**config.mk**
```make
export PLATFORM = ihp-sg13g2
export DESIGN_NAME = syn_sys_mem_arb
export DESIGN_NICKNAME = d
export VERILOG_FILES = /design/src/rtl/syn_sys_mem_arb.sv
export SDC_FILE = /design/constraint.sdc
export NUM_CORES = 1
export LEC_CHECK = 0
export BUFFER_PORTS_ARGS = -buffer_cell sg13g2_buf_1
export CORE_ASPECT_RATIO = 0.8
export CORE_UTILIZATION = 50
export CTS_CLUSTER_SIZE = 5
export DETAILED_ROUTE_END_ITERATION = 8
export MAX_ROUTING_LAYER = Metal4
export PLACE_DENSITY = 0.82
export SETUP_SLACK_MARGIN = 0.3
export SLEW_MARGIN = 20
export SYNTH_ARGS = -nofsm -noshare
export SYNTH_HDL_FRONTEND = slang
export SYNTH_SLANG_ARGS = --single-unit
```
**constraint.sdc**
```tcl
create_clock -name clk -period 1.9 [get_ports clk]
set_clock_uncertainty 0.15 [all_clocks]
set_input_delay 0.19 -clock clk [delete_from_list [all_inputs] [get_ports clk]]
set_output_delay 0.19 -clock clk [all_outputs]
set_load 0.05 [all_outputs]
```
**src/rtl/syn_sys_mem_arb.sv**
```systemverilog
`default_nettype none
// +----------------------------------------------------------------------------+
// | Module     : syn_sys_mem_arb                                                 |
// | Description: Two-client round-robin arbiter in front of the system memory   |
// |              controller port. Client 0 is the PCM capture writer, client 1  |
// |              is the HDMI frame reader. Requests are serialised into one     |
// |              command stream. Read data returns to the issuing client using  |
// |              an in-order tag FIFO.                                          |
// | Ports      : clk, rst_n (async, active low)                                 |
// |              cN_wren/cN_rden/cN_addr/cN_wdata -> cN_wait                    |
// |              cN_rd_valid/cN_rdata  read return to client N                  |
// |              mem_wren/mem_rden/mem_addr/mem_wdata <- mem_wait                |
// |              mem_rd_valid/mem_rdata read return from controller             |
// |              rd_err  sticky: return seen with no outstanding read           |
// | Config     : SYN_SYS_MEM_ARB_STATS_EN adds c0_grant_cnt / c1_grant_cnt      |
// | Revision   : 1.0  initial release                                           |
// +----------------------------------------------------------------------------+
module syn_sys_mem_arb #(
   parameter int DATA_W        = 32,
   parameter int ADDR_W        = 27,
   parameter int RD_FIFO_DEPTH = 8,
   parameter int STATS_W       = 16
) (
   input  logic              clk,
   input  logic              rst_n,
   input  logic              c0_wren,
   input  logic              c0_rden,
   input  logic [ADDR_W-1:0] c0_addr,
   input  logic [DATA_W-1:0] c0_wdata,
   output logic              c0_wait,
   output logic              c0_rd_valid,
   output logic [DATA_W-1:0] c0_rdata,
   input  logic              c1_wren,
   input  logic              c1_rden,
   input  logic [ADDR_W-1:0] c1_addr,
   input  logic [DATA_W-1:0] c1_wdata,
   output logic              c1_wait,
   output logic              c1_rd_valid,
   output logic [DATA_W-1:0] c1_rdata,
   input  logic              mem_wait,
   output logic              mem_wren,
   output logic              mem_rden,
   output logic [ADDR_W-1:0] mem_addr,
   output logic [DATA_W-1:0] mem_wdata,
   input  logic              mem_rd_valid,
   input  logic [DATA_W-1:0] mem_rdata,
   output logic              rd_err
`ifdef SYN_SYS_MEM_ARB_STATS_EN
   ,
   output logic [STATS_W-1:0] c0_grant_cnt,
   output logic [STATS_W-1:0] c1_grant_cnt
`endif
);

   localparam int             PTR_W   = $clog2(RD_FIFO_DEPTH);
   localparam logic [PTR_W:0] c_depth = RD_FIFO_DEPTH[PTR_W:0];

   localparam logic [0:0] S_IDLE  = 1'b0;
   localparam logic [0:0] S_ISSUE = 1'b1;

   if (RD_FIFO_DEPTH < 2 || (RD_FIFO_DEPTH & (RD_FIFO_DEPTH - 1)) != 0) begin : g_bad_depth
      $error("RD_FIFO_DEPTH must be a power of 2 and at least 2");
   end
   if (STATS_W < 1) begin : g_bad_stats_w
      $error("STATS_W must be at least 1");
   end

   logic [0:0]               r_state;
   logic                     r_rr_ptr;
   logic                     r_winner;
   logic [RD_FIFO_DEPTH-1:0] r_tag_mem;
   logic [PTR_W-1:0]         r_wr_ptr;
   logic [PTR_W-1:0]         r_rd_ptr;
   logic [PTR_W:0]           r_count;

   logic w_full, w_empty, w_elig0, w_elig1, w_pick;
   logic w_accept, w_push, w_pop, w_head;

   assign w_full  = (r_count == c_depth);
   assign w_empty = (r_count == '0);

   // A read may only start if its tag is guaranteed a FIFO slot.
   assign w_elig0 = c0_wren | (c0_rden & ~w_full);
   assign w_elig1 = c1_wren | (c1_rden & ~w_full);

   // Client rr_ptr wins if eligible, otherwise the other one.
   assign w_pick  = r_rr_ptr ? w_elig1 : ~w_elig0;

   assign w_accept = (r_state == S_ISSUE) & ~mem_wait;
   assign w_push   = w_accept & mem_rden;
   assign w_pop    = mem_rd_valid & ~w_empty;
   assign w_head   = r_tag_mem[r_rd_ptr];

   // Acceptance is reported combinationally so the client can drop its request
   // in the same cycle the controller takes the command.
   assign c0_wait = ~(w_accept & ~r_winner);
   assign c1_wait = ~(w_accept &  r_winner);

   always_ff @(posedge clk or negedge rst_n) begin
      if (!rst_n) begin
         r_state   <= S_IDLE;
         r_rr_ptr  <= 1'b0;
         r_winner  <= 1'b0;
         mem_wren  <= 1'b0;
         mem_rden  <= 1'b0;
         mem_addr  <= '0;
         mem_wdata <= '0;
      end else begin
         case (r_state)
            S_IDLE: begin
               if (w_elig0 | w_elig1) begin
                  r_winner  <= w_pick;
                  // Write wins over a simultaneous read from the same client.
                  mem_wren  <= w_pick ? c1_wren : c0_wren;
                  mem_rden  <= w_pick ? (~c1_wren & c1_rden) : (~c0_wren & c0_rden);
                  mem_addr  <= w_pick ? c1_addr  : c0_addr;
                  mem_wdata <= w_pick ? c1_wdata : c0_wdata;
                  r_state   <= S_ISSUE;
               end
            end
            S_ISSUE: begin
               if (!mem_wait) begin
                  mem_wren <= 1'b0;
                  mem_rden <= 1'b0;
                  r_rr_ptr <= ~r_winner;
                  r_state  <= S_IDLE;
               end
            end
            default: r_state <= S_IDLE;
         endcase
      end
   end

   // In-order tag FIFO: one bit per outstanding read naming its client.
   always_ff @(posedge clk or negedge rst_n) begin
      if (!rst_n) begin
         r_tag_mem <= '0;
         r_wr_ptr  <= '0;
         r_rd_ptr  <= '0;
         r_count   <= '0;
      end else begin
         if (w_push) begin
            r_tag_mem[r_wr_ptr] <= r_winner;
            r_wr_ptr            <= r_wr_ptr + 1'b1;
         end
         if (w_pop) begin
            r_rd_ptr <= r_rd_ptr + 1'b1;
         end
         case ({w_push, w_pop})
            2'b10:   r_count <= r_count + 1'b1;
            2'b01:   r_count <= r_count - 1'b1;
            default: r_count <= r_count;
         endcase
      end
   end

   // Read return steering; rdata holds its last value between returns.
   always_ff @(posedge clk or negedge rst_n) begin
      if (!rst_n) begin
         c0_rd_valid <= 1'b0;
         c1_rd_valid <= 1'b0;
         c0_rdata    <= '0;
         c1_rdata    <= '0;
         rd_err      <= 1'b0;
      end else begin
         c0_rd_valid <= w_pop & ~w_head;
         c1_rd_valid <= w_pop &  w_head;
         if (w_pop & ~w_head) c0_rdata <= mem_rdata;
         if (w_pop &  w_head) c1_rdata <= mem_rdata;
         if (mem_rd_valid & w_empty) rd_err <= 1'b1;
      end
   end

`ifdef SYN_SYS_MEM_ARB_STATS_EN
   // Saturating grant counters.
   always_ff @(posedge clk or negedge rst_n) begin
      if (!rst_n) begin
         c0_grant_cnt <= '0;
         c1_grant_cnt <= '0;
      end else begin
         if (w_accept & ~r_winner & ~&c0_grant_cnt) c0_grant_cnt <= c0_grant_cnt + 1'b1;
         if (w_accept &  r_winner & ~&c1_grant_cnt) c1_grant_cnt <= c1_grant_cnt + 1'b1;
      end
   end
`endif

endmodule
`default_nettype wire

```
* Word level (Yosys, flattened, before mapping)
Index checks and enable logic that the tools add are counted.
Storage, ports and cells: register bits after elaboration 149, bits of input ports 158, output and inout bits 130, logic and storage cells 79
Cells by class: add/subtract/negate cells 4, magnitude comparators 3, eq/ne operators 5, mux-type cells 19, bitwise logic cells 26, reductions and logical operators 6
Operators by type and width (number):
- 32-bit two-way mux | 1
- 27-bit two-way mux | 1
- 1-bit AND | 12
- 1-bit inverter | 11
- 1-bit two-way mux | 10
- 8-bit bitwise mux | 1
- 3-bit by 4-bit < comparator with 1-bit output (second input constant) | 2
- 4-bit case mux with 2 select lines | 1
- 3-bit by 1-bit adder with 3-bit output (second input constant) | 2
- 1-bit case mux with 2 select lines | 3
- 2-bit AND reduction | 3
- 4-bit by 1-bit adder with 4-bit output (second input constant) | 1
- 4-bit == test (second input constant) | 1
- 4-bit logical NOT | 1
- 2-bit inequality test (second input constant) | 2
- 4-bit by 1-bit subtractor with 4-bit output (second input constant) | 1
- 1-bit binary-select mux with 3-bit select | 1
- 1-bit demux with 3-bit select | 1
- 3-bit by 1-bit greater-or-equal comparator with 1-bit output (second input constant) | 1
- 1-bit bitwise OR | 3
- 2-bit by 1-bit == test with 1-bit output (second input constant) | 1
- 2-bit == test (second input constant) | 1
- 2-bit nonzero test | 1
- 1-bit logical AND | 1

* Longest topological paths before layout
Gate-level depths: netlist (run 1).
depth after elaboration 9, depth in mapped cells 8

* Worst setup path after synthesis (run 1)
No wires, ideal clock.
path kind register -> register, from register r_count[0], to register mem_addr[0], library setup time 0.123 ns, arrival time 1.108 ns, setup slack 0.518 ns, stages on the path, launching flop included 9, buffers on the path 3, period minus slack after synthesis 1.382 ns, cell sequence dfrbpq_1 > buf_16 > nor2_2 > a21o_1 > a221oi_1 > buf_8 > buf_16 > mux2_1 > mux2_1
On the way: word-level cells in the longest chain between the ends 7, elaborated cells on any way between the ends 11, classes of those cells eq/ne (1); mux (2); bitwise (7); reduce/logical (1)
RTL lines:
- from (decl) | line 74 | logic [PTR_W:0] r_count;
- from (signal assigned) | line 150 | 2'b10: r_count <= r_count + 1'b1;
- from (signal assigned) | line 151 | 2'b01: r_count <= r_count - 1'b1;
- from (signal assigned) | line 152 | default: r_count <= r_count;
- 4-bit == test (*) | line 79 | assign w_full = (r_count == c_depth);
- 1-bit inverter (*) | line 83, 84
- 1-bit AND | line 83 | assign w_elig0 = c0_wren | (c0_rden & ~w_full);
- 1-bit bitwise OR | line 83
- 1-bit inverter | line 87 | assign w_pick = r_rr_ptr ? w_elig1 : ~w_elig0;
- 1-bit two-way mux | line 87
- 27-bit two-way mux | line 116 | mem_addr <= w_pick ? c1_addr : c0_addr;
- to (signal assigned) | line 116
- to (decl) | line 43 | output logic [ADDR_W-1:0] mem_addr,
Every way passes the cells marked *; elsewhere a longest branch is shown, timed or not. A chain may end at the register's enable or synchronous reset.

* Final worst setup path (run 1)
from register r_count[3], to register mem_wdata[6]
On the way: word-level cells in the longest chain between the ends 7, elaborated cells on any way between the ends 11, classes of those cells eq/ne (1); mux (2); bitwise (7); reduce/logical (1)
RTL lines:
- 4-bit == test (*) | line 79
- 1-bit inverter (*) | line 83, 84
- 1-bit AND | line 83
- 1-bit bitwise OR | line 83
- 1-bit inverter | line 87
- 1-bit two-way mux | line 87
- 32-bit two-way mux | line 117 | mem_wdata <= w_pick ? c1_wdata : c0_wdata;
- to (signal assigned) | line 117
- to (decl) | line 44 | output logic [DATA_W-1:0] mem_wdata,
Marks and branches as above.

==> flow_metrics.env, run 1 <==
export IMPL_cts_buffers_inserted=49
export IMPL_core_um2=23900
export IMPL_drv_fanout=1
export IMPL_synth_cell_types=29
export IMPL_hold_viol=0
export IMPL_track_usage_pct=19.1
export IMPL_grt_pass1_vias=6522
export IMPL_hold_class="input pin to asynchronous set/reset pin"
export IMPL_critical_path_max_fanout=8
export IMPL_synth_net_count=624
export IMPL_switchingPower_mw=4.68
export IMPL_drc_errors=0
export IMPL_required_ns=1.99
export IMPL_fp_dieH_um=176
export IMPL_wl_metal2_um=20000
export IMPL_worstSetupEndpointType="flop"
export IMPL_finalNetCount=1166
export IMPL_dr_pass1_iters=5
export IMPL_fin_crit_ns=1.58
export IMPL_start_util_pct=52.1
export IMPL_die_area_um2=37200
export IMPL_cts_root_buf="buf_8"
export IMPL_rrSetupSlack_ns=0.32
export IMPL_clock_fmax_mhz=633
export IMPL_fp_dieW_um=211
export IMPL_drt_wirelength_per_cell_um=38.4
export IMPL_p_int_mw=10.2
export IMPL_gp_congestion=0.767
export IMPL_reg2reg_to="mem_wdata[6]"
export IMPL_avgSynthCellArea_um2=26.7
export IMPL_power_per_cell_area_nw_per_um2=803
export IMPL_period_share_pct=83.2
export IMPL_tritoncts="done"
export IMPL_pwr_share_clk_pct=24.4
export IMPL_utilization_pct=77.7
export IMPL_via_per_inst=6.14
export IMPL_ys_warn_count=1
export IMPL_netlist_area_um2=12400
export IMPL_io_buffer_count=287
export IMPL_layoutNonFillerInstCount=1017
export IMPL_routed_wl_metal4_um=2960
export IMPL_synth_seq_cells=149
export IMPL_rows=36
export IMPL_cp_start_kind="flop"
export IMPL_clock_sinks=149
export IMPL_ioPinCount=288
export IMPL_tightest_slew_ns=0.281
export IMPL_grt_use_metal2_pct=35.0
export IMPL_r2r_start="r_count[3]"
export IMPL_worstSetupPathType="flop to flop"
export IMPL_clock_latency_ns=0.37
export IMPL_layout_commonest_cell="buf_1"
export IMPL_htreeDepth=5
export IMPL_clock_path_buffers=3
export IMPL_clkTransAtPathRegs_ns=0.03
export IMPL_grt_antenna_before_repair=0
export IMPL_critical_path_arrival_ns=1.67
export IMPL_hpwl_um=22200
export IMPL_switching_share_pct=31.4
export IMPL_dr_first_iter_drc_count=409
export IMPL_gr_total_overflow=0
export IMPL_status="complete, but fails checks"
export IMPL_drive_gt1_share_pct=8.65
export IMPL_antenna_diode_count=0
export IMPL_ff2ff_path_depth=8
export IMPL_grt_metal4_usage_pct=1.81
export IMPL_dr_wl_metal3_um=16200
export IMPL_ant_nets=0
export IMPL_rsz0062_at_grt="true"
export IMPL_mostFrequentLayoutCells="buf_1 (339), mux2_1 (188), dlygate4sd3_1 (153)"
export IMPL_finalPower_mw=14.9
export IMPL_relSlewSlack_pct=88.8
export IMPL_grt_pass1_wl_um=56300
export IMPL_ys_seq_area_share_pct=58.6
export IMPL_tap_cells=0
export IMPL_finalWirelength_um=39100
export IMPL_ir_drop_mv=11.1
export IMPL_cap_viol_max_count=0
export IMPL_post_place_cells=788
export IMPL_grt_max_degree=17
export IMPL_synthCells=466
export IMPL_syn_to_final_growth_pct=49.3
export IMPL_setup_viol=0
export IMPL_busiest_layer="Metal2"
export IMPL_slew_viol_final=0
export IMPL_p_seq_share_pct=43.5
export IMPL_setup_tns_ns=0
export IMPL_use_metal3_pct=20.2
export IMPL_num_vias=6241
export IMPL_failed_checks="fanout limit"
export IMPL_power_frac_comb_pct=32.1
export IMPL_p_leak_nw=556
export IMPL_nFillCells=736
==> per-stage QoR <==
stage               setup slack, ns  instance area [µm²]  hold WS, ns
floorplan                     0.518                12400        0.110
finish                        0.320                18600       0.0750
global placement              0.272                14300        0.126
CTS                           0.301                18400      0.00797
detailed placement            0.141                14300        0.130
global route                  0.276                18600       0.0421
==> worst max-delay path by stage <==
stage,from,end,slack (ns),cells after the start
6_report,r_count[3],mem_wdata[6],0.32,8
5_1_grt,r_count[3],mem_addr[13],0.28,7
4_1_cts,r_count[0],mem_addr[16],0.30,7
3_5_place_dp,r_count[3],mem_wdata[12],0.14,7
3_3_place_gp,r_count[0],mem_wdata[14],0.27,7
2_1_floorplan,r_count[0],mem_addr[0],0.52,8
==> state kept, by name, indices dropped and copies added, names as in the netlist, 3 cells and up <==
register and count:
mem_wdata 32, mem_addr 27, r_tag_mem 8, r_rd_ptr 3, r_count 4, r_wr_ptr 3, c1_rdata 32, c0_rdata 32
==> per-layer routing <==
layer	up-vias	share of wire (%)
Metal1	2875	-
Metal2	3005	51
Metal3	361	41
Metal4	0	7.6
Metal5	-	0
==> what timing repair did <==
action,CTS,global route
endpoints found under the setup margin,63,107
hold buffers,152,1
pin swaps,1,4
setup buffers,5,11
gates resized for setup,11,27
endpoints found under the hold margin,130,1
==> power groups by stage <==
| stage | Clock (mW) | Combinational [mW] | Sequential (mW) |
|---|---|---|---|
| final | 3.64 | 4.79 | 6.48 |
| after global routing | 3.82 | 5.01 | 6.57 |
| after CTS | 3.62 | 4.59 | 6.42 |
| after detailed placement | 0 | 4.34 | 6.44 |
| after global placement | 0 | 4.28 | 6.40 |
| after floorplan | 0 | 1.93 | 8.01 |
==> area by class of cell <==
type / count / area, µm² / area share [%]
Sequential cell: 149 / 7310 / 39.3
Clock inverter: 11 / 59.9 / 0.322
Multi-Input combinational cell: 278 / 4340 / 23.3
Inverter: 9 / 49.0 / 0.264
Timing Repair Buffer: 521 / 5330 / 28.7
Clock buffer: 49 / 1500 / 8.09
==> cells in the mapped netlist (all sizes together) <==
| library cell | instances | share of area (%) |
|---|---|---|
| mux2 | 188 | 27 |
| dfrbpq | 149 | 59 |
| buf | 30 | 6.1 |
| nor2 | 11 | 0.67 |
| o21ai | 10 | 0.73 |
| a21oi | 9 | 0.70 |
| inv | 9 | 0.39 |
| nand2 | 9 | 0.52 |
| xnor2 | 9 | 1.0 |
| nor3 | 8 | 0.64 |
| nand2b | 5 | 0.36 |
| nand3 | 5 | 0.36 |
| nor2b | 5 | 0.42 |
| and2 | 4 | 0.29 |
| a21o | 3 | 0.31 |
| a221oi | 3 | 0.35 |
| a22oi | 2 | 0.17 |
| nand3b | 2 | 0.20 |
| or2 | 2 | 0.15 |
| mux4 | 1 | 0.31 |
| nand4 | 1 | 0.087 |
| nor4 | 1 | 0.087 |
==> worst max-delay path: stages (launching register included) <==
cell	delay [ns]
dfrbpq_2	0.20
nor2b_2	0.10
a21o_1	0.12
a221oi_1	0.22
buf_4	0.21
buf_1	0.09
buf_1	0.07
mux2_1	0.17
mux2_1	0.13
==> kinds of logic (layout without fill, tap and decap cells) <==
| logic type | after synthesis | after routing | synth area share [%] |
|---|---|---|---|
| xor+xnor | 9 | 9 | 1.05 |
| flops | 149 | 149 | 58.6 |
| simple gates | 53 | 53 | 3.80 |
| mux | 189 | 189 | 27.7 |
| compound gates | 27 | 27 | 2.26 |
| buf+inv | 39 | 590 | 6.53 |
Note: power is estimated with default switching activity, not from simulation.
==> run 2, diff against run 1 <==
--- a/config.mk
+++ b/config.mk
@@ -7,11 +7,11 @@
 export LEC_CHECK = 0
 export BUFFER_PORTS_ARGS = -buffer_cell sg13g2_buf_1
 export CORE_ASPECT_RATIO = 0.8
-export CORE_UTILIZATION = 50
+export CORE_UTILIZATION = 45
 export CTS_CLUSTER_SIZE = 5
 export DETAILED_ROUTE_END_ITERATION = 8
 export MAX_ROUTING_LAYER = Metal4
-export PLACE_DENSITY = 0.82
+export PLACE_DENSITY = 0.78
 export SETUP_SLACK_MARGIN = 0.3
 export SLEW_MARGIN = 20
 export SYNTH_ARGS = -nofsm -noshare
==> constraint.sdc (replaced) <==
create_clock -name clk -period 1.3 [get_ports clk]
set_clock_uncertainty 0.15 [all_clocks]
set_input_delay 0.13 -clock clk [delete_from_list [all_inputs] [get_ports clk]]
set_output_delay 0.13 -clock clk [all_outputs]
set_load 0.05 [all_outputs]
==> flow_metrics.env, run 2 (synthesis gave the netlist of run 1 again) <==
export IMPL_cp_start_kind="flop"
export IMPL_tightest_slew_ns=0.306
export IMPL_cap_viol_max_count=0
export IMPL_post_place_cells=814
export IMPL_hold_class="input pin to flop"
export IMPL_die_area_um2=40600
export IMPL_period_share_pct=133
export IMPL_syn_to_final_growth_pct=81.9
export IMPL_grt_pass1_wl_um=61700
export IMPL_setup_slack_ns=-0.434
export IMPL_worstHoldStart="mem_wait"
export IMPL_htreeDepth=5
export IMPL_failed_checks="fanout limit, setup timing"
export IMPL_ant_nets=0
export IMPL_multiInputGateArea_um2=4430
export IMPL_pwr_share_clk_pct=20.6
export IMPL_core_um2=26600
export IMPL_clkTransAtPathRegs_ns=0.03
export IMPL_cts_buffers_inserted=49
export IMPL_grt_pass1_vias=7033
export IMPL_clock_path_buffers=3
export IMPL_gr_total_overflow=0
export IMPL_grt_antenna_before_repair=0
export IMPL_tritoncts="done"
export IMPL_power_frac_comb_pct=41.2
export IMPL_setup_viol=136
export IMPL_critical_path_max_fanout=6
export IMPL_hold_viol=0
export IMPL_clock_fmax_mhz=577
export IMPL_clock_sinks=149
export IMPL_slew_viol_final=0
export IMPL_p_leak_nw=606
export IMPL_rsz0062_at_grt="true"
export IMPL_required_ns=1.40
export IMPL_drc_errors=0
export IMPL_rows=38
export IMPL_grt_max_degree=17
export IMPL_finalNetCount=1232
export IMPL_layout_commonest_cell="buf_1"
export IMPL_critical_path_arrival_ns=1.83
export IMPL_io_buffer_count=287
export IMPL_num_vias=7043
export IMPL_r2r_start="r_count[3]"
export IMPL_power_per_cell_area_nw_per_um2=1180
export IMPL_mostFrequentLayoutCells="buf_1 (225), mux2_1 (188), buf_8 (186)"
export IMPL_switching_share_pct=30.3
export IMPL_drv_fanout=1
export IMPL_cpMaxStageDelayCell="nor2b_2"
export IMPL_layoutNonFillerInstCount=1085
export IMPL_tap_cells=0
export IMPL_clock_latency_ns=0.37
export IMPL_fin_crit_ns=1.73
export IMPL_status="complete, but fails checks"
export IMPL_gp_congestion=0.822
export IMPL_fp_dieW_um=221
export IMPL_regArea_um2=7500
export IMPL_ir_drop_mv=13.6
export IMPL_dr_pass1_iters=5
export IMPL_drt_wirelength_per_cell_um=45.0
export IMPL_worstSetupPathType="flop to flop"
export IMPL_nFillCells=616
export IMPL_hpwl_um=22800
export IMPL_worstSetupEndpointType="flop"
export IMPL_setup_tns_ns=-26.41
export IMPL_drive_gt1_share_pct=36.5
export IMPL_relSlewSlack_pct=87.8
export IMPL_critPathLaunch="r_count[3]"
export IMPL_ioPinCount=288
export IMPL_p_seq_share_pct=38.3
export IMPL_via_per_inst=6.49
export IMPL_place_worst_setup_slack_ns=-0.258
export IMPL_switchingPower_mw=8.08
export IMPL_fp_dieH_um=184
export IMPL_start_util_pct=46.8
export IMPL_cp_common_cell="buf_1"
export IMPL_cts_root_buf="buf_8"
export IMPL_p_int_mw=18.6
export IMPL_path_cells="nor2b_2 -> buf_1 -> a22oi_1 -> buf_1 -> buf_1 -> buf_1 -> buf_1 -> buf_1 -> buf_1 -> buf_2 -> nor3_2 -> nor3_1 -> nand2b_1"
export IMPL_antenna_diode_count=0
export IMPL_track_usage_pct=19.1
export IMPL_cp_slowest_stage_delay_ns=0.21
export IMPL_top_regs="c0_rdata: 32 flops, c1_rdata: 32 flops, mem_wdata: 32 flops"
export IMPL_dr_first_iter_drc_count=695
export IMPL_finalWirelength_um=48800
## run 2: changes by cell type in the layout (fill, tap and decap cells not counted), moves of 12 or more
cell and delta:
buf_8 +150, buf_16 +21, dfrbpq_1 -106, buf_2 +12, buf_1 -114, dfrbpq_2 +106
## run 2: power by group through the flow
| stage | clock network [mW] | registers [mW] | logic (mW) |
|---|---|---|---|
| finish | 5.49 | 10.2 | 11.0 |
| global route | 5.71 | 10.3 | 11.3 |
| CTS | 5.36 | 9.55 | 9.24 |
| detailed placement | 0 | 9.39 | 6.99 |
| global placement | 0 | 9.32 | 6.87 |
| floorplan | 0 | 11.7 | 3.08 |
## run 2: path summary, 6_finish.rpt
kind | end | depth (start not counted) | slack, ns
worst max-delay path | mem_rden | 13 | -0.43
worst min-delay path | r_state | 5 | 0.06
worst max register to register | mem_rden | 13 | -0.43
worst min register to register | rd_err | 1 | 0.15
max in group asynchronous | mem_wdata[18] | 5 | 0.27
min in group asynchronous | c1_rdata[18] | 4 | 0.38
## run 2: critical path: cells and delay by family, from the launching register on
family          cells  cell delay, ns
compound gates      1            0.10
simple gates        4            0.45
buf+inv             8            0.72
flops               1            0.20
## run 2: timing repair
item / in CTS / in global routing
gates resized for setup: 344 / 235
hold buffers: 153 / 1
pin swaps: 18 / 16
endpoints found under the hold margin: 137 / 1
setup buffers: 40 / 15
endpoints found under the setup margin: 272 / 317
cloned: 0 / 0
## run 2: final cells by class
cell class / count / share of cell area [%]
Clock buffer: 51 / 6.71
Clock inverter: 11 / 0.264
Inverter: 9 / 0.248
Multi-Input combinational cell: 278 / 19.6
Sequential cell: 149 / 33.1
Timing Repair Buffer: 587 / 40.1
## run 2: metal layers
metal / GRT usage (%) / up-vias / part of all wire (%) / wire [µm]
Metal2: 35.8 / 3605 / 52 / 25400
Metal3: 20.0 / 431 / 40 / 19600
Metal4: 1.06 / 0 / 7.6 / 3720
Metal1: - / 3007 / - / -
Metal5: - / - / 0 / 0
## run 2: per-stage QoR
step           util (%)  hold WS [ns]  area [µm²]  power, mW
4_1_cts            79.8       -0.0834       21200       24.1
3_5_place_dp       56.7         0.128       15100       16.4
5_1_grt            85.1        0.0631       22600       27.4
2_1_floorplan         -        0.0770       12700       14.8
6_report           85.1        0.0606       22600       26.7
3_3_place_gp       56.7         0.124       15100       16.2
==> run 3, diff against run 2 <==
==> constraint.sdc (replaced) <==
create_clock -name clk -period 1.4 [get_ports clk]
set_clock_uncertainty 0.15 [all_clocks]
set_input_delay 0.14 -clock clk [delete_from_list [all_inputs] [get_ports clk]]
set_output_delay 0.14 -clock clk [all_outputs]
set_load 0.05 [all_outputs]
==> flow_metrics.env, run 3 (synthesis gave the netlist of run 1 again) <==
export IMPL_core_um2=26600
export IMPL_whs_ns=0.0506
export IMPL_clkTransAtPathRegs_ns=0.03
export IMPL_utilization_pct=76.3
export IMPL_finalNetCount=1200
export IMPL_post_place_cells=804
export IMPL_tightest_slew_ns=0.243
export IMPL_drc_errors=0
export IMPL_critical_path_arrival_ns=1.67
export IMPL_gr_total_overflow=0
export IMPL_setup_viol=59
export IMPL_period_share_pct=112
export IMPL_clock_latency_ns=0.37
export IMPL_tap_cells=0
export IMPL_grt_max_degree=17
export IMPL_top_regs="c0_rdata: 32 flops, c1_rdata: 32 flops, mem_wdata: 32 flops"
export IMPL_grt_pass1_vias=6852
export IMPL_status="complete, but fails checks"
export IMPL_critPathTopFamily="buffers and inverters"
export IMPL_gp_congestion=0.807
export IMPL_drt_wirelength_per_cell_um=39.5
export IMPL_cp_common_cell="buf_8"
export IMPL_slew_viol_final=0
export IMPL_grt_use_metal2_pct=29.6
export IMPL_clock_fmax_mhz=639
export IMPL_hold_viol=0
export IMPL_crit_buf_inv=5
export IMPL_tritoncts="done"
export IMPL_relSlewSlack_pct=90.3
export IMPL_dr_wl_metal3_um=18000
export IMPL_critical_path_max_fanout=8
export IMPL_dpl_cell_area_um2=14800
export IMPL_grt_antenna_before_repair=0
export IMPL_dr_pass1_iters=5
export IMPL_hold_class="input pin to flop"
export IMPL_hpwl_um=21900
export IMPL_setup_slack_ns=-0.164
export IMPL_io_buffer_count=287
export IMPL_syn_to_final_growth_pct=63.1
export IMPL_finalWirelength_um=41600
export IMPL_nFillCells=840
export IMPL_track_usage_pct=17.1
export IMPL_grt_metal4_usage_pct=1.04
export IMPL_layoutNonFillerInstCount=1053
export IMPL_mostFrequentLayoutCells="buf_1 (209), mux2_1 (188), dlygate4sd3_1 (154)"
export IMPL_grt_pass1_wl_um=55800
export IMPL_ioPinCount=288
export IMPL_path_cells="nor2b_2 -> buf_2 -> a22oi_1 -> o21ai_1 -> buf_2 -> buf_8 -> buf_8 -> buf_8 -> mux2_1"
export IMPL_routed_wl_metal4_um=2340
export IMPL_via_per_inst=6.11
export IMPL_cts_root_buf="buf_8"
export IMPL_clock_sinks=149
export IMPL_wl_metal2_um=21200
export IMPL_fp_dieH_um=184
export IMPL_use_metal3_pct=19.8
export IMPL_fin_crit_ns=1.56
export IMPL_ir_drop_mv=39.0
export IMPL_worstSetupPathType="flop to flop"
export IMPL_antenna_diode_count=0
export IMPL_num_vias=6429
export IMPL_rows=38
export IMPL_rsz0062_at_grt="true"
export IMPL_p_leak_nw=663
export IMPL_fp_dieW_um=221
export IMPL_ant_nets=0
export IMPL_cap_viol_max_count=0
export IMPL_cpMaxStageDelayCell="dfrbpq_2"
export IMPL_worstSetupEndpointType="flop"
export IMPL_drive_gt1_share_pct=25.7
export IMPL_layout_commonest_cell="buf_1"
export IMPL_cp_slowest_stage_delay_ns=0.19
export IMPL_busiest_layer="Metal2"
export IMPL_dr_first_iter_drc_count=543
export IMPL_required_ns=1.50
export IMPL_cts_buffers_inserted=49
export IMPL_start_util_pct=46.8
export IMPL_final_area_um2=20300
export IMPL_clock_path_buffers=3
export IMPL_htreeDepth=5
export IMPL_power_per_cell_area_nw_per_um2=1080
export IMPL_failed_checks="fanout limit, setup timing"
export IMPL_finalPower_mw=21.9
export IMPL_die_area_um2=40600
export IMPL_drv_fanout=1
export IMPL_cp_start_kind="flop"
run 3: cell count changes in the layout (fill, tap and decap cells not counted), moves of 2 or more:
cell / previous run / this run
nor3_1: 2 / 4
buf_16: 37 / 35
buf_2: 27 / 136
dfrbpq_1: 39 / 142
dfrbpq_2: 110 / 7
buf_8: 186 / 63
nor3_2: 6 / 4
buf_1: 225 / 209
run 3: layout make-up:
class	instances	area (µm²)	area share [%]
multi-input combinational	278	4400	21.7
inverter	9	58.1	0.286
clock buffer	51	1520	7.48
sequential	149	7310	36.0
timing repair buffer	555	6950	34.2
clock inverter	11	59.9	0.295
run 3: metal layers:
metal	up-vias	share of wire, %
Metal4	0	5.6
Metal3	303	43
Metal1	2947	-
Metal2	3179	51
Metal5	-	0
run 3: worst reg2reg max path, stage by stage, from the launching register on:
cell and delay [ns]:
dfrbpq_2 0.19, nor2b_2 0.16, buf_2 0.12, a22oi_1 0.09, o21ai_1 0.17, buf_2 0.13, buf_8 0.10, buf_8 0.08
buf_8 0.08, mux2_1 0.17
run 3: stage by stage:
stage          setup WS, ns  TNS [ns]
2_1_floorplan        0.0328         0
6_report             -0.164     -6.67
4_1_cts             -0.0468     -1.08
3_5_place_dp         -0.303     -4.77
5_1_grt              -0.206     -9.08
3_3_place_gp        -0.0462     -1.67
run 3: final timing paths:
| path | startpoint | endpoint | slack (ns) | cells after the start |
|---|---|---|---|---|
| hold reg to reg | rd_err | rd_err | 0.13 | 1 |
| setup / recovery | r_count[3] | mem_addr[22] | -0.16 | 9 |
| setup reg to reg | r_count[3] | mem_addr[22] | -0.16 | 9 |
| max in group asynchronous | rst_n | c1_rdata[22] | 0.31 | 5 |
| min in group asynchronous | rst_n | c0_rdata[25] | 0.36 | 3 |
| hold / removal | c1_wren | mem_wren | 0.05 | 5 |
run 3: where the power goes:
part / switching [mW] / internal [mW]
Clock: 1.58 / 3.43
Combinational: 4.35 / 3.67
Sequential: 0.825 / 8.04
run 3: what timing repair did:
action	4_1_cts	5_1_grt
setup endpoints to repair	155	270
resized for setup	86	140
endpoints found under the hold margin	133	1
hold buffers	154	1
pin swaps	16	9
setup buffers	24	8
